Note: the PDK is modified. The flow below ran on IHP SG13G2 with a modified .lib file, in which the cells' delays, pin capacitances and power were randomly rescaled. The results are therefore not those of the original IHP SG13G2. The other PDK files (.lef, .gds, wire RC) are unchanged.

**src/rtl/fb_pkg.sv**
```systemverilog
// Shared definitions for the framebuffer write stage.
// Holds the write-FSM state encoding and the RGB565 pixel field layout.
// Imported by fb_fifo and fb_writer.
package fb_pkg;

    typedef enum logic [1:0] {
        ST_IDLE = 2'd0,
        ST_REQ  = 2'd1,
        ST_DATA = 2'd2
    } fb_state_t;

    localparam int RGB_R_W = 5;
    localparam int RGB_G_W = 6;
    localparam int RGB_B_W = 5;
    localparam int RGB_W   = RGB_R_W + RGB_G_W + RGB_B_W;

    typedef struct packed {
        logic [RGB_R_W-1:0] r;
        logic [RGB_G_W-1:0] g;
        logic [RGB_B_W-1:0] b;
    } rgb565_t;

endpackage

```
**src/rtl/fb_fifo.sv**
```systemverilog
// Single-clock first-word-fall-through FIFO for framebuffer pixels.
// Latency: a pushed word is visible on head_data the cycle after the push (if the FIFO was empty).
// Backpressure: pushes while full and pops while empty are ignored; clr empties it synchronously.
// Ports: clkSYS/n_reset clock and async active-low reset; clr synchronous flush;
//        push/push_data write side; pop/head_data read side (head valid whenever level != 0);
//        level current occupancy.
module fb_fifo #(
    parameter int DN    = 16,
    parameter int DEPTH = 16
) (
    input  logic                     clkSYS,
    input  logic                     n_reset,
    input  logic                     clr,
    input  logic                     push,
    input  logic [DN-1:0]            push_data,
    input  logic                     pop,
    output logic [DN-1:0]            head_data,
    output logic [$clog2(DEPTH):0]   level
);
    import fb_pkg::*;

    localparam int AW = $clog2(DEPTH);
    localparam logic [AW:0] FULL_LVL = (AW+1)'(DEPTH);

    logic [DN-1:0] mem [DEPTH];
    logic [AW-1:0] wr_ptr;
    logic [AW-1:0] rd_ptr;
    logic          do_push;
    logic          do_pop;

    // A flush wins over any concurrent push or pop.
    assign do_push = push & (level != FULL_LVL) & ~clr;
    assign do_pop  = pop & (level != '0) & ~clr;

    // Head word comes straight from the storage array, so it follows rd_ptr
    // on the cycle after each pop.
    assign head_data = mem[rd_ptr];

    always_ff @(posedge clkSYS) begin
        if (do_push) begin
            mem[wr_ptr] <= push_data;
        end
    end

    always_ff @(posedge clkSYS or negedge n_reset) begin
        if (!n_reset) begin
            wr_ptr <= '0;
            rd_ptr <= '0;
            level  <= '0;
        end else if (clr) begin
            wr_ptr <= '0;
            rd_ptr <= '0;
            level  <= '0;
        end else begin
            if (do_push) begin
                wr_ptr <= wr_ptr + AW'(1);
            end
            if (do_pop) begin
                rd_ptr <= rd_ptr + AW'(1);
            end
            case ({do_push, do_pop})
                2'b10:   level <= level + (AW+1)'(1);
                2'b01:   level <= level - (AW+1)'(1);
                default: level <= level;
            endcase
        end
    end

endmodule

```
**src/rtl/fb_writer.sv**
```systemverilog
// Framebuffer write stage: packs PPU pixels into BURST-word write requests to the SDRAM arbiter.
// Latency: request rises 1 cycle after the BURST-th word lands; word 0 is on wr_data the cycle after req_ack.
// Backpressure: pix_ready drops when the FIFO is full or an SOF pixel waits for the residual flush.
// Ports: clkSYS/n_reset clock and async active-low reset;
//        pix_data/pix_valid/pix_sof/pix_ready pixel input with frame-start marker;
//        req_addr/request/req_ack write-slot handshake; wr_next/wr_data burst word stream;
//        level FIFO occupancy and drop sticky discarded-partial-burst flag (debug).
module fb_writer
    import fb_pkg::*;
#(
    parameter int          AN    = 24,
    parameter int          DN    = 16,
    parameter int          BURST = 8,
    parameter logic [AN-1:0] BASE = '0,
    parameter int          DEPTH = 16
) (
    input  logic                     clkSYS,
    input  logic                     n_reset,
    input  logic [DN-1:0]            pix_data,
    input  logic                     pix_valid,
    input  logic                     pix_sof,
    output logic                     pix_ready,
    output logic [AN-1:0]            req_addr,
    output logic                     request,
    input  logic                     req_ack,
    input  logic                     wr_next,
    output logic [DN-1:0]            wr_data,
    output logic [$clog2(DEPTH):0]   level,
    output logic                     drop
);
    localparam int LW = $clog2(DEPTH) + 1;
    localparam int CW = $clog2(BURST);
    localparam logic [LW-1:0] BURST_LVL = LW'(BURST);
    localparam logic [LW-1:0] DEPTH_LVL = LW'(DEPTH);
    localparam logic [CW-1:0] LAST_CNT  = CW'(BURST - 1);

    fb_state_t     state;
    logic [CW-1:0] pop_cnt;
    logic          sof_req;
    logic          sof_block;
    logic          flush;
    logic          fifo_clr;
    logic          push;
    logic          pop;
    logic          last_pop;

    assign sof_req   = pix_valid & pix_sof;
    // A new frame may only enter an idle, empty writer; otherwise it waits for
    // the in-flight burst to finish and any residual words to be flushed.
    assign sof_block = sof_req & ((state != ST_IDLE) | (level != '0));
    assign pix_ready = (level < DEPTH_LVL) & ~sof_block;
    assign push      = pix_valid & pix_ready;
    assign pop       = wr_next & (state == ST_DATA);
    assign last_pop  = pop & (pop_cnt == LAST_CNT);
    assign request   = (state == ST_REQ);

    // Full bursts already buffered are written out first; only a partial
    // tail is thrown away when a new frame starts.
    assign flush    = (state == ST_IDLE) & sof_req & (level < BURST_LVL);
    assign fifo_clr = flush & (level != '0);

    fb_fifo #(
        .DN    (DN),
        .DEPTH (DEPTH)
    ) u_fifo (
        .clkSYS    (clkSYS),
        .n_reset   (n_reset),
        .clr       (fifo_clr),
        .push      (push),
        .push_data (pix_data),
        .pop       (pop),
        .head_data (wr_data),
        .level     (level)
    );

    always_ff @(posedge clkSYS or negedge n_reset) begin
        if (!n_reset) begin
            state    <= ST_IDLE;
            req_addr <= BASE;
            pop_cnt  <= '0;
            drop     <= 1'b0;
        end else begin
            case (state)
                ST_IDLE: begin
                    if (flush) begin
                        req_addr <= BASE;
                        if (fifo_clr) begin
                            drop <= 1'b1;
                        end
                    end else if (level >= BURST_LVL) begin
                        state <= ST_REQ;
                    end
                end
                ST_REQ: begin
                    if (req_ack) begin
                        state   <= ST_DATA;
                        pop_cnt <= '0;
                    end
                end
                ST_DATA: begin
                    if (pop) begin
                        pop_cnt <= pop_cnt + CW'(1);
                        if (last_pop) begin
                            // Wraps silently at the top of the address space.
                            req_addr <= req_addr + AN'(BURST);
                            state    <= ST_IDLE;
                        end
                    end
                end
                default: state <= ST_IDLE;
            endcase
        end
    end

endmodule

```
**config.mk**
```make
export PLATFORM = ihp-sg13g2
export DESIGN_NAME = fb_writer
export DESIGN_NICKNAME = d
export VERILOG_FILES = /design/src/rtl/fb_pkg.sv /design/src/rtl/fb_fifo.sv /design/src/rtl/fb_writer.sv
export SDC_FILE = /design/constraint.sdc
export NUM_CORES = 1
export LEC_CHECK = 0
export BUFFER_PORTS_ARGS = -buffer_cell sg13g2_buf_2
export CORE_ASPECT_RATIO = 1.75
export CORE_MARGIN = 22
export CORE_UTILIZATION = 55
export DETAILED_ROUTE_END_ITERATION = 6
export GPL_ROUTABILITY_DRIVEN = 1
export LIB_FILES = /design/modified/sg13g2_stdcell_typ_1p20V_25C.lib
export PLACE_DENSITY = 0.79
export SETUP_SLACK_MARGIN = 0.15
export SLEW_MARGIN = 40
export SYNTH_ARGS = -nofsm -noshare
export SYNTH_HDL_FRONTEND = slang
export SYNTH_SLANG_ARGS = --single-unit
```
**constraint.sdc**
```tcl
create_clock -name clkSYS -period 1.85 [get_ports clkSYS]
set_input_delay 0.4625 -clock clkSYS [delete_from_list [all_inputs] [get_ports clkSYS]]
set_output_delay 0.4625 -clock clkSYS [all_outputs]
set_load 0.03 [all_outputs]
```
**ihp-sg13g2_excerpts/config.mk**
```make
# Some lines of ihp-sg13g2/config.mk
# A value set with ?= is a default, which the design's own settings replace.
export DONT_USE_CELLS += \
sg13g2_lgcp_1 \
sg13g2_sighold \
sg13g2_slgcp_1 \
sg13g2_dfrbp_2
export MIN_ROUTING_LAYER    ?= Metal2
export MAX_ROUTING_LAYER    ?= Metal5
```
**ihp-sg13g2_excerpts/tech.lef**
```lef
# Some lines of ihp-sg13g2/lef/sg13g2_tech.lef
LAYER Metal2
  TYPE ROUTING ;
  DIRECTION VERTICAL ;
  PITCH 0.48 ;
  WIDTH 0.20 ;
END Metal2
LAYER Metal3
  TYPE ROUTING ;
  DIRECTION HORIZONTAL ;
  PITCH 0.42 ;
  WIDTH 0.20 ;
END Metal3
LAYER Metal4
  TYPE ROUTING ;
  DIRECTION VERTICAL ;
  PITCH 0.48 ;
  WIDTH 0.20 ;
END Metal4
LAYER Metal5
  TYPE ROUTING ;
  DIRECTION HORIZONTAL ;
  PITCH 0.42 ;
  WIDTH 0.20 ;
END Metal5
# Some lines of ihp-sg13g2/lef/sg13g2_stdcell.lef
SITE CoreSite
  CLASS CORE ;
  SIZE 0.48 BY 3.78 ;
END CoreSite
```
**ihp-sg13g2_excerpts/setRC.tcl**
```tcl
# Some lines of ihp-sg13g2/setRC.tcl
# kohm/um and pF/um, for estimates until the routed wires are extracted.
set_layer_rc -layer Metal2 -resistance 2.53519E-03 -capacitance 1.69121E-04
set_layer_rc -layer Metal3 -resistance 1.54329E-03 -capacitance 1.82832E-04
set_layer_rc -layer Metal4 -resistance 6.31424E-04 -capacitance 1.66454E-04
set_layer_rc -layer Metal5 -resistance 6.84051E-04 -capacitance 8.57431E-05
set_wire_rc -signal -resistance 2.07259E-03 -capacitance 1.73072E-04
set_wire_rc -clock -resistance 2.48603E-03 -capacitance 1.44812E-04
```
**ihp-sg13g2_excerpts/modified/cells.lib**
```liberty
/* Modified .lib (not the original IHP SG13G2 values) */
/* Excerpt of the modified library that the flow read. Cells: for some kinds of gate, the type with
   the most instances after synthesis of the first run. Some cells of the worst setup path after
   layout of the first run are included. Some of that path's arcs have their delay table, with only
   the index points near the path's slews and loads. Of an arc's conditions, only those that set its
   delay on the path are kept. The other tables are samples, cut to their first index points. Other
   cells, attributes and tables are omitted. */
/* /design/modified/sg13g2_stdcell_typ_1p20V_25C.lib (modified) */
library (sg13g2_stdcell_typ_1p20V_25C) {
  delay_model : table_lookup;
  capacitive_load_unit (1,pf);
  leakage_power_unit : "1pW";
  time_unit : "1ns";
  voltage_unit : "1V";
  nom_voltage : 1.2;
  power_lut_template (POWER_7x7ds1) {
    variable_1 : input_transition_time;
    variable_2 : total_output_net_capacitance;
  }
  lu_table_template (TIMING_DELAY_7x7ds1) {
    variable_1 : input_net_transition;
    variable_2 : total_output_net_capacitance;
  }
  power_lut_template (passive_POWER_7x1ds1) {
    variable_1 : input_transition_time;
  }
  cell (sg13g2_a21oi_1) {
    area : 9.072;
    cell_leakage_power : 167.136;
    pin (Y) {
      direction : "output";
      function : "!((A1*A2)+B1)";
      timing () {
        related_pin : "A1";
        timing_sense : negative_unate;
        timing_type : combinational;
        cell_rise (TIMING_DELAY_7x7ds1) {
          index_1 ("0.0186, 0.0966");
          index_2 ("0.001, 0.0234");
          values ( \
            "0.0445647, 0.169768", \
            "0.0690154, 0.200604" \
          );
        }
      }
    }
    pin (A1) {
      direction : "input";
      capacitance : 0.00367698;
      rise_capacitance : 0.00364282;
      fall_capacitance : 0.00371114;
    }
    pin (A2) {
      direction : "input";
      capacitance : 0.00372038;
      rise_capacitance : 0.0037769;
      fall_capacitance : 0.00366386;
    }
    pin (B1) {
      direction : "input";
      capacitance : 0.00351151;
      rise_capacitance : 0.00359754;
      fall_capacitance : 0.0034255;
    }
  }
  cell (sg13g2_and2_1) {
    area : 9.072;
    cell_leakage_power : 206.415;
    pin (X) {
      direction : "output";
      function : "(A*B)";
      timing () {
        related_pin : "A";
        timing_sense : positive_unate;
        timing_type : combinational;
        cell_rise (TIMING_DELAY_7x7ds1) {
          index_1 ("0.0186, 0.0966, 0.174");
          index_2 ("0.001, 0.0234, 0.039");
          values ( \
            "0.0914905, 0.186413, 0.246723", \
            "0.135912, 0.232178, 0.292383", \
            "0.165063, 0.262469, 0.322986" \
          );
        }
      }
    }
    pin (A) {
      direction : "input";
      capacitance : 0.00287309;
      rise_capacitance : 0.00287514;
      fall_capacitance : 0.00287104;
    }
    pin (B) {
      direction : "input";
      capacitance : 0.00286582;
      rise_capacitance : 0.00292613;
      fall_capacitance : 0.0028055;
    }
  }
  cell (sg13g2_buf_1) {
    area : 7.2576;
    cell_leakage_power : 231.666;
    pin (X) {
      direction : "output";
      function : "A";
      internal_power () {
        related_pin : "A";
        rise_power (POWER_7x7ds1) {
          index_1 ("0.0186, 0.0966");
          index_2 ("0.001, 0.0234");
          values ( \
            "0.00451439, 0.00483829", \
            "0.00430001, 0.0045655" \
          );
        }
      }
    }
    pin (A) {
      direction : "input";
      capacitance : 0.0026029;
      rise_capacitance : 0.00263664;
      fall_capacitance : 0.00256916;
    }
  }
  cell (sg13g2_buf_8) {
    area : 23.5872;
    pin (X) {
      direction : "output";
      function : "A";
      timing () {
        related_pin : "A";
        timing_sense : positive_unate;
        timing_type : combinational;
        cell_fall (TIMING_DELAY_7x7ds1) {
          index_1 ("0.0186, 0.0966");
          index_2 ("0.001, 0.1872, 0.312");
          values ( \
            "0.0592584, 0.120869, 0.154444", \
            "0.0941861, 0.156934, 0.190565" \
          );
        }
      }
    }
    pin (A) {
      direction : "input";
      capacitance : 0.00985065;
      rise_capacitance : 0.0100152;
      fall_capacitance : 0.00968613;
    }
  }
  cell (sg13g2_dfrbpq_1) {
    area : 48.9888;
    cell_leakage_power : 842.351;
    pin (Q) {
      direction : "output";
      function : "IQ";
    }
    pin (CLK) {
      direction : "input";
      capacitance : 0.00265889;
      rise_capacitance : 0.00285058;
      fall_capacitance : 0.00243526;
      internal_power () {
        rise_power (passive_POWER_7x1ds1) {
          index_1 ("0.0186, 0.0966, 0.174");
          values ( \
            "0.0117096, 0.0113001, 0.0113281" \
          );
        }
      }
    }
    pin (D) {
      direction : "input";
      capacitance : 0.00136284;
      rise_capacitance : 0.00135315;
      fall_capacitance : 0.00137253;
    }
    pin (RESET_B) {
      direction : "input";
      capacitance : 0.00488319;
      rise_capacitance : 0.00489273;
      fall_capacitance : 0.00487524;
    }
    ff (IQ,IQN) {
      clear : "RESET_B'";
      clocked_on : "CLK";
      next_state : "D";
    }
  }
  cell (sg13g2_dfrbpq_2) {
    area : 50.8032;
    pin (Q) {
      direction : "output";
      function : "IQ";
      timing () {
        related_pin : "CLK";
        timing_sense : non_unate;
        timing_type : rising_edge;
        cell_fall (TIMING_DELAY_7x7ds1) {
          index_1 ("0.0186, 0.0966");
          index_2 ("0.001, 0.0468");
          values ( \
            "0.198487, 0.272711", \
            "0.243204, 0.317342" \
          );
        }
      }
    }
    pin (CLK) {
      direction : "input";
      capacitance : 0.0026679;
      rise_capacitance : 0.00285991;
      fall_capacitance : 0.00244388;
    }
    pin (D) {
      direction : "input";
      capacitance : 0.00136635;
      rise_capacitance : 0.0013568;
      fall_capacitance : 0.00137591;
    }
    pin (RESET_B) {
      direction : "input";
      capacitance : 0.00492549;
      rise_capacitance : 0.00493544;
      fall_capacitance : 0.00491721;
    }
    ff (IQ,IQN) {
      clear : "RESET_B'";
      clocked_on : "CLK";
      next_state : "D";
    }
  }
  cell (sg13g2_inv_1) {
    area : 5.4432;
    cell_leakage_power : 84.4243;
    pin (Y) {
      direction : "output";
      function : "!(A)";
      timing () {
        related_pin : "A";
        timing_sense : negative_unate;
        timing_type : combinational;
        cell_rise (TIMING_DELAY_7x7ds1) {
          index_1 ("0.0186, 0.0966");
          index_2 ("0.001, 0.0234, 0.039");
          values ( \
            "0.0191252, 0.0789541, 0.119167", \
            "0.0370451, 0.118462, 0.160278" \
          );
        }
      }
    }
    pin (A) {
      direction : "input";
      capacitance : 0.0026954;
      rise_capacitance : 0.00274405;
      fall_capacitance : 0.00264677;
    }
  }
  cell (sg13g2_mux2_1) {
    area : 18.144;
    cell_leakage_power : 295.607;
    pin (X) {
      direction : "output";
      function : "(!S*A0)+(S*A1)";
      timing () {
        related_pin : "S";
        timing_sense : negative_unate;
        timing_type : combinational;
        when : "(A0 * !A1)";
        cell_rise (TIMING_DELAY_7x7ds1) {
          index_1 ("0.0186, 0.0966");
          index_2 ("0.001, 0.0234, 0.039");
          values ( \
            "0.131741, 0.210677, 0.260475", \
            "0.169704, 0.248758, 0.298573" \
          );
        }
      }
      internal_power () {
        related_pin : "S";
        rise_power (POWER_7x7ds1) {
          index_1 ("0.0186, 0.0966, 0.174");
          index_2 ("0.001, 0.0234, 0.039");
          values ( \
            "0.0116183, 0.0121054, 0.0121406", \
            "0.0115014, 0.0119638, 0.0120386", \
            "0.0114614, 0.0118333, 0.0119121" \
          );
        }
      }
    }
    pin (A0) {
      direction : "input";
      capacitance : 0.00344788;
      rise_capacitance : 0.00350053;
      fall_capacitance : 0.00339522;
    }
    pin (A1) {
      direction : "input";
      capacitance : 0.00357692;
      rise_capacitance : 0.00362936;
      fall_capacitance : 0.00352448;
    }
    pin (S) {
      direction : "input";
      capacitance : 0.00626238;
      rise_capacitance : 0.00631977;
      fall_capacitance : 0.006205;
    }
  }
  cell (sg13g2_nand3_1) {
    area : 9.072;
    cell_leakage_power : 159.548;
    pin (Y) {
      direction : "output";
      function : "!(A*B*C)";
    }
    pin (A) {
      direction : "input";
      capacitance : 0.00267819;
      rise_capacitance : 0.00271164;
      fall_capacitance : 0.00264473;
    }
    pin (B) {
      direction : "input";
      capacitance : 0.00279883;
      rise_capacitance : 0.00289687;
      fall_capacitance : 0.00270079;
    }
    pin (C) {
      direction : "input";
      capacitance : 0.00277063;
      rise_capacitance : 0.00288323;
      fall_capacitance : 0.00265802;
    }
  }
  cell (sg13g2_nand4_1) {
    area : 10.8864;
    pin (Y) {
      direction : "output";
      function : "!(A*B*C*D)";
      timing () {
        related_pin : "C";
        timing_sense : negative_unate;
        timing_type : combinational;
        cell_fall (TIMING_DELAY_7x7ds1) {
          index_1 ("0.174, 0.3294");
          index_2 ("0.001, 0.0234");
          values ( \
            "0.152226, 0.388331", \
            "0.185054, 0.446389" \
          );
        }
      }
    }
    pin (A) {
      direction : "input";
      capacitance : 0.00267006;
      rise_capacitance : 0.0026993;
      fall_capacitance : 0.00264081;
    }
    pin (B) {
      direction : "input";
      capacitance : 0.00279962;
      rise_capacitance : 0.00288949;
      fall_capacitance : 0.00270973;
    }
    pin (C) {
      direction : "input";
      capacitance : 0.00281704;
      rise_capacitance : 0.00291873;
      fall_capacitance : 0.00271534;
    }
    pin (D) {
      direction : "input";
      capacitance : 0.00278939;
      rise_capacitance : 0.00290278;
      fall_capacitance : 0.002676;
    }
  }
  cell (sg13g2_nor2_1) {
    area : 7.2576;
    cell_leakage_power : 100.337;
    pin (Y) {
      direction : "output";
      function : "!(A+B)";
      timing () {
        related_pin : "B";
        timing_sense : negative_unate;
        timing_type : combinational;
        cell_fall (TIMING_DELAY_7x7ds1) {
          index_1 ("0.0186, 0.0966");
          index_2 ("0.001, 0.0234");
          values ( \
            "0.0269846, 0.0907009", \
            "0.0531317, 0.147331" \
          );
        }
      }
    }
    pin (A) {
      direction : "input";
      capacitance : 0.003588;
      rise_capacitance : 0.00355437;
      fall_capacitance : 0.00362163;
    }
    pin (B) {
      direction : "input";
      capacitance : 0.00344449;
      rise_capacitance : 0.00353147;
      fall_capacitance : 0.0033575;
    }
  }
  cell (sg13g2_o21ai_1) {
    area : 9.072;
    cell_leakage_power : 187.427;
    pin (Y) {
      direction : "output";
      function : "!((A1+A2)*B1)";
      timing () {
        related_pin : "B1";
        timing_sense : negative_unate;
        timing_type : combinational;
        when : "(!A1 * A2)";
        cell_rise (TIMING_DELAY_7x7ds1) {
          index_1 ("0.174, 0.3294, 0.6408");
          index_2 ("0.001, 0.0234");
          values ( \
            "0.0687635, 0.201795", \
            "0.0882828, 0.265734", \
            "0.114155, 0.361088" \
          );
        }
      }
    }
    pin (A1) {
      direction : "input";
      capacitance : 0.00401214;
      rise_capacitance : 0.00412237;
      fall_capacitance : 0.00390191;
    }
    pin (A2) {
      direction : "input";
      capacitance : 0.00397531;
      rise_capacitance : 0.00419777;
      fall_capacitance : 0.00375286;
    }
    pin (B1) {
      direction : "input";
      capacitance : 0.00381946;
      rise_capacitance : 0.00392655;
      fall_capacitance : 0.00371237;
    }
  }
  cell (sg13g2_or2_1) {
    area : 9.072;
    cell_leakage_power : 159.704;
    pin (X) {
      direction : "output";
      function : "(A+B)";
      timing () {
        related_pin : "A";
        timing_sense : positive_unate;
        timing_type : combinational;
        cell_rise (TIMING_DELAY_7x7ds1) {
          index_1 ("0.0186, 0.0966, 0.174");
          index_2 ("0.001, 0.0234");
          values ( \
            "0.0631307, 0.137022", \
            "0.104754, 0.179231", \
            "0.131597, 0.207048" \
          );
        }
      }
    }
    pin (A) {
      direction : "input";
      capacitance : 0.00254281;
      rise_capacitance : 0.00253308;
      fall_capacitance : 0.00255254;
    }
    pin (B) {
      direction : "input";
      capacitance : 0.00236603;
      rise_capacitance : 0.00241943;
      fall_capacitance : 0.00231263;
    }
  }
  cell (sg13g2_tiehi) {
    area : 7.2576;
    cell_leakage_power : 92.9058;
    pin (L_HI) {
      direction : "output";
      function : "1";
    }
  }
  cell (sg13g2_xor2_1) {
    area : 14.5152;
    cell_leakage_power : 293.859;
    pin (X) {
      direction : "output";
      function : "(A^B)";
      timing () {
        related_pin : "A";
        timing_sense : non_unate;
        timing_type : combinational;
        cell_rise (TIMING_DELAY_7x7ds1) {
          index_1 ("0.0186, 0.0966, 0.174");
          index_2 ("0.001, 0.0234, 0.039");
          values ( \
            "0.0845657, 0.27456, 0.404688", \
            "0.125769, 0.322224, 0.452775", \
            "0.150984, 0.362347, 0.493991" \
          );
        }
      }
    }
    pin (A) {
      direction : "input";
      capacitance : 0.00649216;
      rise_capacitance : 0.00656942;
      fall_capacitance : 0.00641487;
    }
    pin (B) {
      direction : "input";
      capacitance : 0.00580324;
      rise_capacitance : 0.00589495;
      fall_capacitance : 0.00571153;
    }
  }
}
```
The following results are with the modified .lib, not the original.
* Use of the excerpt's cells after synthesis of the first run *
instances and area
  cell type                      count  area of all instances (um^2)
  mux2_1                         298    5406.9
  dfrbpq_1                       296    14500.7
  buf_1                          61     442.7
  nor2_1                         58     420.9
  o21ai_1                        41     372.0
  a21oi_1                        28     254.0
  nand3_1                        27     244.9
  nand4_1                        17     185.1
  inv_1                          16     87.1
  xor2_1                         11     159.7
  and2_1                         10     90.7
  or2_1                          9      81.6
  buf_8                          6      141.5
  tiehi                          1      7.3
  types not in the excerpt (24)  210    3612.4
  total                          1089   26007.5

* Slew, load and delay along the final worst setup path of the first run *
Loads are pin plus wire capacitance. Wire resistance can move a delay away from a plain table lookup.

launch
  path kind = reg2out
  launch clock arrival = 0.2545 ns

arc by arc
  cell type  pins    transitions  wire delay to the input (ns)  input transition (ns)  fanout  load (pF)  cell delay (ns)
  dfrbpq_2   CLK->Q  rise->fall   0.0000                        0.0236                 2       0.0166     0.2266
  buf_8      A->X    fall->fall   0.0002                        0.0456                 4       0.0541     0.0882
  buf_8      A->X    fall->fall   0.0018                        0.0334                 2       0.0289     0.0749
  buf_16     A->X    fall->fall   0.0008                        0.0246                 5       0.0439     0.0691
  mux2_1     S->X    fall->rise   0.0004                        0.0225                 1       0.0106     0.1673
  nor2_1     B->Y    rise->fall   0.0002                        0.0680                 1       0.0065     0.0641
  o21ai_1    A2->Y   fall->rise   0.0001                        0.0483                 1       0.0162     0.1964
  nand4_1    C->Y    rise->fall   0.0004                        0.2083                 1       0.0118     0.2758
  o21ai_1    B1->Y   fall->rise   0.0002                        0.2316                 1       0.0192     0.1970
  buf_2      A->X    rise->rise   0.0005                        0.2413                 1       0.0321     0.1723

end of the path
  data arrival time = 1.7911 ns
  required time = 1.3875 ns
  setup slack = -0.4036 ns

The following results are with the modified .lib, not the original.
==> results of run 1 <==
==> cell usage in the layout, fill, tap and decap left out, types with 41 or more instances in the layout <==
| master | synthesis | routed |
|---|---|---|
| mux2_1 | 298 | 295 |
| dfrbpq_1 | 296 | 291 |
| tiehi | 1 | 256 |
| buf_1 | 61 | 121 |
| buf_2 | 28 | 102 |
| buf_16 | 4 | 63 |
| mux4_1 | 44 | 44 |
| buf_8 | 6 | 44 |
| nor2_1 | 58 | 43 |
| o21ai_1 | 41 | 41 |
==> flip-flops by register name (all words and copies together) (netlist names) <==
signal	cells
drop	1
pop_cnt	3
u_fifo.rd_ptr	4
req_addr	21
state	2
u_fifo.mem	256
u_fifo.wr_ptr	4
u_fifo.level	5
==> area by class of cell <==
class                      instances  area (µm²)  area share
multi-input combinational        662       10350      0.3154
sequential                       296       14510      0.4421
clock buffer                      49        2223     0.06773
inverter                          16       88.91    0.002709
tie                              259        1880     0.05728
timing repair buffer             301        3767      0.1148
==> power by group <==
part | switching (mW) | internal, mW
clock | 1.98 | 3.04
combinational | 3.37 | 4.87
sequential | 0.972 | 12.5
total | 6.32 | 20.4
==> path summary, 6_finish.rpt <==
path / from / end / slack, ns / depth (start not counted)
setup / recovery: u_fifo.rd_ptr[2] / wr_data[5] / -0.40 / 9
min in group asynchronous: n_reset / req_addr[8] / 0.47 / 1
hold / removal: state[1] / state[0] / 0.35 / 1
setup reg to reg: state[1] / u_fifo.mem[3][0] / 0.16 / 7
max in group asynchronous: n_reset / u_fifo.rd_ptr[0] / 0.95 / 3
hold reg to reg: state[1] / state[0] / 0.35 / 1
==> worst max-delay path, stage by stage, from the launching register on <==
cell      delay (ns)
dfrbpq_2        0.23
buf_8           0.09
buf_8           0.07
buf_16          0.07
mux2_1          0.17
nor2_1          0.06
o21ai_1         0.20
nand4_1         0.28
o21ai_1         0.20
buf_2           0.17
==> kinds of logic after synthesis <==
kind of cell	share of synthesized area
AO/OA/AOI/OAI	0.03620
multiplexers	0.2724
XOR/XNOR	0.009488
AND/OR/NAND/NOR	0.07346
other	0.0005581
buffers and inverters	0.05037
flip-flops	0.5576
==> synth_stat cells <==
master,instances
buf_4,14
mux2_1,298
nand4_1,17
nand3_1,27
tielo,1
or4_1,2
nand2b_1,14
and3_1,3
a22oi_1,3
inv_1,16
xnor2_1,6
and4_1,3
a21o_1,4
dfrbpq_1,296
a21oi_1,28
and2_1,10
buf_1,61
a21oi_2,2
nand2_1,27
nor2_1,58
a21o_2,1
nor2b_1,16
mux4_1,44
nor2b_2,1
a221oi_1,13
or2_1,9
buf_16,4
nand3b_1,2
o21ai_1,41
buf_2,28
buf_8,6
xor2_1,11
nor3_2,5
or3_1,5
nor4_2,1
nor4_1,2
nor3_1,9
tiehi,1
==> layer usage <==
| layer | global-route usage | wire length (µm) | up-vias |
|---|---|---|---|
| Metal1 | - | - | 4916 |
| Metal2 | 0.2644 | 29790 | 4649 |
| Metal3 | 0.1294 | 19370 | 290 |
| Metal4 | 0.003935 | 2042 | 4 |
| Metal5 | 0 | 11 | - |
==> repair_timing <==
action                     4_1_cts  5_1_grt
setup buffers                   28       38
cloned                           0        0
pin swaps                       32       31
gates resized for setup         81       65
setup endpoints to repair       87      186
==> results.md, run 1 <==
* Number of diodes at 0
* Clock skew after layout at 0.005463 ns
* Tightest Pin Transition at 0.2897 ns
* Core Box Area at 46540 µm²
* Insertion delay to the later sink of the worst-skew pair at 0.26 ns
* Maximum number of buffers from clock root to sink at 3
* Num rows at 75
* Cells after Synth at 1089
* Iteration-0 DRC Markers at 601
* Count of buffers inserted at the top-level ports at 66
* Hold buffer count at CTS at 0
* Die width at approximately 210 µm
* Crit path capture type: primary output
* Unrepaired setup endpoints after global routing: yes
* Final count of negative-setup-slack endpoints at 16
* Total number of clock tree sinks at 296
* Layout cell share with drive strength beyond 1 at 0.1819
* Remaining Overflow, GRT at 0
* Fin cells at 1583
* Sum Neg Setup Slack at -3.196 ns
* Final HPWL DP at ~36 mm
* Clock transition at the registers of the reported paths at about 0.020 ns
* RePlAce Congestion at 0.4879
* Status: finished, violations left
* Power density cells at 815.0 nW/µm²
* Die area at 69110 µm²
* Wire length per cell after detailed routing at between 30 and 40 µm
* # placed instances at roughly 1500
* CTS Root Cell: buf_16
* Top cell type's share of synthesized area at 0.5576
* Arrival time of data at the critical path endpoint at around 1.8 ns
* # Max-Cap Violations at 0
* Worst setup margin at -0.4036 ns
* GR Util All Layers at 0.09613
* Sequential element share of the synthesized area at 0.5576
* Number of fill cells at 1860
* Distinct cells, synth at 38
* NumNets Final at 1604
* DIE HEIGHT at ~330 µm
* Worst ir drop on vdd at 15.30 mV
* Antenna viol nets, final at 0
* Num CTS Buffers at 46
* Clock tree from TritonCTS: done
* Violations in the final reports: setup timing
* Antenna violations before repair at 0
* Headroom to the max-slew limit at 0.8845
* Fraction of the cycle the final worst path needs at 1.218
* Maximum number of pins on one net before global-route repair at 9
* Average footprint of a synthesized cell at between 20 and 25 µm²
* Worst hold slack at 0.3546 ns
* Vias per inst at 6.228
* Area contributors post-synth: dfrbpq_1, mux2_1, mux4_1, buf_1, nor2_1
* Class of the tightest hold or removal check: register to register
* P_leak at 1879 nW
* Area Overhead vs Synth at 26.18%
* Global-route wire length before repair at 75.53 mm
* Pre-CTS worst setup slack at -0.05277 ns
* Util after Layout at 0.7051
* Tap Cells at 0
* Via count at slightly below 10000
* Total length of routed wires at 51.22 mm
* Initial core utilization at 0.5588
* Length of the first detailed-routing pass in iterations at 5
* DP Area at 29060 µm²
* Largest area contributor in the synthesized netlist: dfrbpq_1
* Synthesized cell area at 26010 µm²
* Final std cell area, no fill at between 30000 and 40000 µm²
* Data required time at the worst endpoint at 1.39 ns
* H-tree lvl count at 3
* Warnings from Yosys at 1
* Via count of the first global-routing pass at between 9000 and 10000
* Total of flip-flops plus latches after synthesis at ~300
* Type of the setup path with the least slack: register to primary output
* Min Clock Period, post-route at 2.254 ns
* Critical Path Fanout Max at 5
* Final number of max-transition violations at 0
* DRC errors left at 0
* Maximum clock frequency at 443.7 MHz
* Hold Vio Cnt, Final at 0
* Crit path launch type: register
* Power after layout at around 27 mW
* Total I/O pin count at 70
* Pins over their fanout limit at 0
No activity file was read; power rests on OpenSTA's default activity.
==> run 2: changes to the inputs <==
--- a/config.mk
+++ b/config.mk
@@ -6,13 +6,16 @@
 export NUM_CORES = 1
 export LEC_CHECK = 0
 export BUFFER_PORTS_ARGS = -buffer_cell sg13g2_buf_2
+export CELL_PAD_IN_SITES_DETAIL_PLACEMENT = 1
+export CELL_PAD_IN_SITES_GLOBAL_PLACEMENT = 1
 export CORE_ASPECT_RATIO = 1.75
 export CORE_MARGIN = 22
-export CORE_UTILIZATION = 55
+export CORE_UTILIZATION = 47
+export CTS_CLUSTER_SIZE = 4
 export DETAILED_ROUTE_END_ITERATION = 6
 export GPL_ROUTABILITY_DRIVEN = 1
 export LIB_FILES = /design/modified/sg13g2_stdcell_typ_1p20V_25C.lib
-export PLACE_DENSITY = 0.79
+export PLACE_DENSITY_LB_ADDON = 0.1
 export SETUP_SLACK_MARGIN = 0.15
 export SLEW_MARGIN = 40
 export SYNTH_ARGS = -nofsm -noshare
The following results are with the modified .lib, not the original.
==> run 2 against run 1 <==
Compared with the run above:
- the run ends with fanout limit, setup timing unresolved
- total power grew 13%
- via count shrank 0.51%
- critical path depth shrank 1
- sequential cell count is the same
- clock-buffer cell count grew 51
- cell count grew 2.1%
- global-route usage shrank 0.21 points
- routed wire length grew 9.5%
- utilization shrank 7.6 points
- combinational power shrank 2.9%
- largest power group unchanged
- register-to-register slack gained 0.04 ns
==> results.md, run 2 (synthesis gave the netlist of run 1 again) <==
* Status: finished, violations left
* Violations in the final reports: fanout limit, setup timing
* Remaining Overflow, GRT at 0
* Critical R2R Launch: u_fifo.level[0]
* Core Box Area at around 55000 µm²
* Num rows at 82
* Total number of clock tree sinks at 296
* Power density cells at approximately 880 nW/µm²
* Antenna viol nets, final at 0
* Clock transition at the registers of the reported paths at about 0.02 ns
* Crit path from: u_fifo.rd_ptr[2]
* H-tree lvl count at 4
* Number of buffer and inverter stages on the critical path at 3
* Slowest cell on the critical path: dfrbpq_2
* # Max-Cap Violations at 0
* Routed length on Metal3 at 21.46 mm
* DRC errors left at 0
* Depth of the critical timing path with buffers and inverters included at 8
* Tap Cells at 0
* Final HPWL DP at just over 40 mm
* Class of the tightest hold or removal check: primary input to register
* Global-route wire length before repair at 81.92 mm
* Layout cell share with drive strength beyond 1 at 0.1986
* Cell chain of the critical path: buf_2 > buf_16 > mux2_1 > a221oi_1 > nand2b_1 > o21ai_1 > nor2_2 > buf_8
* Depth of the worst register-to-register path at 6
* Final std cell area, no fill at 34640 µm²
* P_leak at 2384 nW
* Number of fill cells at 3024
* Count of buffers inserted at the top-level ports at 66
* DIE HEIGHT at about 360 µm
* CTS Root Cell: buf_16
* WL Metal2 at 32.84 mm
* Crit path launch type: register
* Tightest Pin Transition at 0.4081 ns
* Hold buffer count at CTS at 0
* Worst ir drop on vdd at 12.02 mV
* Vias per inst at around 6
* Worst hold slack at between 0.3 and 0.4 ns
* Clock skew after layout at 0.009842 ns
* Most used cells in the layout excluding fill and tap cells: mux2_1, dfrbpq_1, tiehi, buf_1, buf_16
* Data required time at the worst endpoint at 1.39 ns
* Largest register FFs at 256
* Num CTS Buffers at 91
* Maximum number of buffers from clock root to sink at 3
* Maximum clock frequency at 479.8 MHz
* Initial core utilization at 0.4724
* Type of the setup path with the least slack: register to primary output
* Pins over their fanout limit at 1
* Via count at 9809
* Final count of negative-setup-slack endpoints at 16
* Worst setup margin at -0.2344 ns
* Metal4 routed WL at 1.793 mm
* Critical Path Fanout Max at 8
* Registers with the highest flip-flop counts: u_fifo.mem (256), req_addr (21), u_fifo.level (5)
* Final number of max-transition violations at 0
* Antenna violations before repair at 0
* Worst setup path endpoint: wr_data[1]
* GR Util All Layers at 0.09402
* Most frequent standard cell in the layout excluding fill and tap cells: mux2_1
* Arrival time of data at the critical path endpoint at 1.62 ns
* Length of the first detailed-routing pass in iterations at 4
* Die area at 78790 µm²
* Min Clock Period, post-route at between 2 and 2.5 ns
* Insertion delay to the later sink of the worst-skew pair at a little over 0.3 ns
* Maximum number of pins on one net before global-route repair at 17
* Clock tree from TritonCTS: done
* End of the worst register-to-register path: u_fifo.level[2]
* Total I/O pin count at 70
* Fraction of the cycle the final worst path needs at 1.127
* Worst path top cell family by delay: buffers and inverters
* Crit path capture type: primary output
* R2R Setup Slk at 0.20 ns
* NumNets Final at 1631
* Total length of routed wires at 56.10 mm
* Die width at 221.8 µm
* Wire length per cell after detailed routing at ~35 µm
* Headroom to the max-slew limit at 0.8373
* Register name with the most flops: u_fifo.mem
* Area Overhead vs Synth at 33.21%
* Number of diodes at 0
* Peak per-stage delay on the critical path at about 0.25 ns
* RePlAce Congestion at slightly above 0.5
* Hold Vio Cnt, Final at 0
* Unrepaired setup endpoints after global routing: yes
* Iteration-0 DRC Markers at 456
* Via count of the first global-routing pass at about 11000
* DP Area at 29290 µm²
==> run 2: cell count changes in the layout (fill, tap and decap cells not counted), moves of 5 or more <==
cell and delta:
nor2_1 +5, buf_8 -9, buf_1 -13, buf_4 +15, nor2_2 -5, buf_16 +44
==> run 2: area by class of cell <==
type                            instances  area [µm²]  share of cell area
Multi-Input combinational cell        662       10310              0.2975
Timing Repair Buffer                  283        3438             0.09925
Clock buffer                          100        4422              0.1276
Sequential cell                       296       14510              0.4188
Inverter                               16       87.09            0.002514
Tie cell                              259        1880             0.05426
==> run 2: worst min path at each step <==
stage	start	to	slack, ns	depth (start not counted)
after floorplan	pop_cnt[1]	pop_cnt[1]	0.34	1
after detailed placement	drop	drop	0.36	1
final	req_ack	state[0]	0.31	2
after global placement	req_addr[22]	req_addr[22]	0.36	1
after CTS	req_ack	state[0]	0.28	2
after global routing	req_ack	state[0]	0.28	2
==> run 2: worst reg2reg max path, delay by kind of cell (launching register included) <==
| family | cells | stage delay [ns] |
|---|---|---|
| buffers and inverters | 1 | 0.15 |
| AOI/OAI and AO/OA | 1 | 0.22 |
| and+or+nand+nor | 4 | 0.91 |
| DFF | 1 | 0.22 |
==> run 2: routing by layer <==
layer   GRT usage  part of all wire  vias to the layer above
Metal4   0.001613             0.032                        0
Metal2     0.2578              0.59                     4615
Metal5          0                 0                        -
Metal1          -                 -                     5004
Metal3     0.1302              0.38                      190
==> run 2: repair_timing <==
item / CTS / global route
gates resized for setup: 62 / 36
setup buffers: 9 / 20
pin swaps: 18 / 26
endpoints found under the setup margin: 45 / 118
==> run 2: stage by stage <==
| stage | TNS, ns | total power [mW] | setup slack (ns) | utilization | std cells |
|---|---|---|---|---|---|
| after floorplan | 0 | 18.84 | 0.1254 | - | 1346 |
| after global placement | -0.8760 | 20.69 | -0.07483 | 0.5321 | 1487 |
| after detailed placement | -2.158 | 20.82 | -0.1486 | 0.5321 | 1487 |
| after CTS | -3.166 | 30.15 | -0.2393 | 0.6210 | 1596 |
| after global routing | -4.505 | 31.39 | -0.3305 | 0.6293 | 1616 |
| final | -2.297 | 30.35 | -0.2344 | 0.6293 | 1616 |
==> run 2: report_power, final <==
part	internal, mW	switching, mW
Combinational	4.67	3.32
Clock	6.00	2.86
Sequential	12.5	0.963
Total	23.2	7.15
==> run 3: changes to the inputs <==
--- a/config.mk
+++ b/config.mk
@@ -9,8 +9,7 @@
 export CELL_PAD_IN_SITES_DETAIL_PLACEMENT = 1
 export CELL_PAD_IN_SITES_GLOBAL_PLACEMENT = 1
 export CORE_ASPECT_RATIO = 1.75
-export CORE_MARGIN = 22
-export CORE_UTILIZATION = 47
+export CORE_UTILIZATION = 48
 export CTS_CLUSTER_SIZE = 4
 export DETAILED_ROUTE_END_ITERATION = 6
 export GPL_ROUTABILITY_DRIVEN = 1
@@ -20,4 +19,5 @@
 export SLEW_MARGIN = 40
 export SYNTH_ARGS = -nofsm -noshare
 export SYNTH_HDL_FRONTEND = slang
+export SYNTH_HIERARCHICAL = 1
 export SYNTH_SLANG_ARGS = --single-unit
The following results are with the modified .lib, not the original.
==> run 3 against run 2 <==
Compared with the run above:
- area after synthesis is 2.1% higher
- largest cell class unchanged
- worst setup slack better by 0.023 ns
- routed wire length grew 2.3%
- the flow still finishes with violations (fanout limit, setup timing)
- cell count increased by 1.4%
- sequential cell count unchanged
- clock skew is essentially flat
- critical path depth up 3
- die area fell by 6.5%
- total power increased by 6.0%
- largest power group unchanged
- design area up 5.5%
- critical path type is now register to register
==> results.md, run 3 <==
* Status: finished, violations left
* Violations in the final reports: fanout limit, setup timing
* DIE HEIGHT at 346.1 µm
* H-tree lvl count at 4
* Fin cells at 1639
* Die area at 73630 µm²
* Most frequent cell after synthesis: dfrbpq_1
* Total number of clock tree sinks at 296
* Headroom to the max-slew limit at 0.8818
* Length of the first detailed-routing pass in iterations at 4
* NumNets Final at 1651
* Core Box Area at 54230 µm²
* Final number of max-transition violations at 0
* Sum Neg Setup Slack at -28.20 ns
* Worst ir drop on vdd at 8.557 mV
* Most used DFF post-synth: dfrbpq_1
* Maximum number of pins on one net before global-route repair at 17
* Arrival time of data at the critical path endpoint at 2.22 ns
* Clock tree from TritonCTS: done
* Crit path capture type: register
* Average footprint of a synthesized cell at 25.16 µm²
* Number of diodes at 0
* P_leak at ~2200 nW
* RePlAce Congestion at 0.4632
* Clock transition at the registers of the reported paths at 0.02 ns
* Pins over their fanout limit at 1
* Type of the setup path with the least slack: register to register
* Antenna viol nets, final at 0
* Cells after Synth at 1055
* Total length of routed wires at 57.39 mm
* Area contributors post-synth: dfrbpq_1, mux2_1, mux4_1, buf_16, buf_1
* Fraction of the cycle the final worst path needs at 1.114
* Hold buffer count at CTS at 0
* Register Area at ~15000 µm²
* # Max-Cap Violations at 0
* Multi-input gate area in the final layout at 10490 µm²
* Sequential element share of the synthesized area at 0.5463
* Final count of negative-setup-slack endpoints at 276
* Wire length per cell after detailed routing at 35.01 µm
* Initial core utilization at 0.4894
* DRC errors left at 0
* Tap Cells at 0
* Area Overhead vs Synth at 37.70%
* Count of buffers inserted at the top-level ports at 66
* Num rows at 81
* Most used standard cells in the synthesized netlist: dfrbpq_1, mux2_1, buf_1
* Global-route wire length before repair at 84.83 mm
* Layout cell share with drive strength beyond 1 at 0.2373
* Final HPWL DP at a little under 40 mm
* # placed instances at 1471
* Number of fill cells at 2848
* Most frequent standard cell in the layout excluding fill and tap cells: dfrbpq_1
* Maximum clock frequency at 485.2 MHz
* Insertion delay to the later sink of the worst-skew pair at 0.31 ns
* Register name with the most flops: u_fifo/mem
* Via count of the first global-routing pass at 10660
* Critical Path Fanout Max at 8
* Largest register FFs at 256
* Synthesized cell area at 26540 µm²
* Antenna violations before repair at 0
* Clock skew after layout at 0.009758 ns
* Maximum number of buffers from clock root to sink at 3
* Registers with the highest flip-flop counts: u_fifo/mem (256), req_addr (21), u_fifo/level (5)
* Power density cells at ~880 nW/µm²
* Tightest Pin Transition at 0.2964 ns
* Depth of the worst register-to-register path at 11
* CTS Root Cell: buf_16
* Hold Vio Cnt, Final at 0
* Number of stages on the worst hold path at 1
* Via count at between 9000 and 10000
* Total I/O pin count at 70
* GR Util All Layers at 0.1022
* Data required time at the worst endpoint at 2.01 ns
* Total of flip-flops plus latches after synthesis at 296
* Crit path launch type: register
* Iteration-0 DRC Markers at between 400 and 500
* Largest area contributor in the synthesized netlist: dfrbpq_1
* Unrepaired setup endpoints after global routing: yes
* Most used cells in the layout excluding fill and tap cells: dfrbpq_1, mux2_1, tiehi, buf_16, buf_1
* Worst setup margin at -0.2109 ns
* Vias per inst at 6.072
* Top cell type's share of synthesized area at 0.5463
* Class of the tightest hold or removal check: register to register
* Distinct cells, synth at 39
* Min Clock Period, post-route at 2.061 ns
* Warnings from Yosys at 4
* Num CTS Buffers at between 90 and 100
* Remaining Overflow, GRT at 0
* Die width at 212.8 µm
* Util after Layout at 0.6740
-- run 3: critical path, stage by stage, from the launching register on --
cell	delay, ns
dfrbpq_2	0.21
or3_1	0.20
or4_1	0.22
a21oi_2	0.08
and2_2	0.18
nor2b_2	0.16
nand2_2	0.15
nor4_2	0.19
buf_2	0.15
buf_8	0.10
buf_16	0.08
mux2_1	0.18
-- run 3: through the flow --
stage / power (mW) / hold slack, ns / setup WS [ns] / cell area [µm²]
after global placement: 22.16 / 0.3547 / -0.1865 / 29990
after detailed placement: 22.35 / 0.3612 / -0.2495 / 29990
after floorplan: 20.24 / 0.3594 / -0.2452 / 28590
after CTS: 31.86 / 0.3577 / -0.2430 / 35850
final: 32.16 / 0.3625 / -0.2109 / 36550
after global routing: 33.25 / 0.3640 / -0.3405 / 36550
-- run 3: final timing paths --
kind | startpoint | to | slack [ns]
max in group asynchronous | n_reset | req_addr[23] | 1.02
worst max register to register | u_fifo/level[2] | u_fifo/mem[6][8] | -0.21
worst max-delay path | u_fifo/level[2] | u_fifo/mem[6][8] | -0.21
min in group asynchronous | n_reset | u_fifo/level[1] | 0.41
worst min register to register | drop | drop | 0.36
worst min-delay path | drop | drop | 0.36
-- run 3: area by class of cell --
cell class,instances,share of cell area
inverter,12,0.001986
clock buffer,103,0.1216
timing repair buffer,342,0.1410
sequential,296,0.3971
tie,259,0.05143
multi-input combinational,627,0.2869
-- run 3: metal layers --
layer / vias to the layer above / global-route usage / wire length (µm)
Metal3: 168 / 0.1336 / 20870
Metal2: 4720 / 0.2841 / 34760
Metal5: - / 0 / 0
Metal4: 0 / 0.006017 / 1763
Metal1: 5064 / - / -
-- run 3: cell families (layout without fill, tap and decap cells) --
logic type / Yosys count / count (layout) / share of synthesized area
muxes: 336 / 336 / 0.2778
AOI/OAI and AO/OA: 87 / 87 / 0.03128
and+or+nand+nor: 194 / 194 / 0.07280
xor gates and xnor gates: 10 / 10 / 0.005469
buffers and inverters: 130 / 457 / 0.06576
other: 2 / 259 / 0.0005469
DFF: 296 / 296 / 0.5463
-- run 3: what timing repair did --
action | CTS | global route
setup buffers | 32 | 33
setup endpoints to repair | 285 | 295
gates resized for setup | 123 | 56
pin swaps | 29 | 28
-- run 3: report_power, final --
part / total [mW] / switching, mW / internal (mW)
logic: 9.15 / 3.68 / 5.47
clock network: 8.90 / 2.88 / 6.02
registers: 14.1 / 1.11 / 13.0
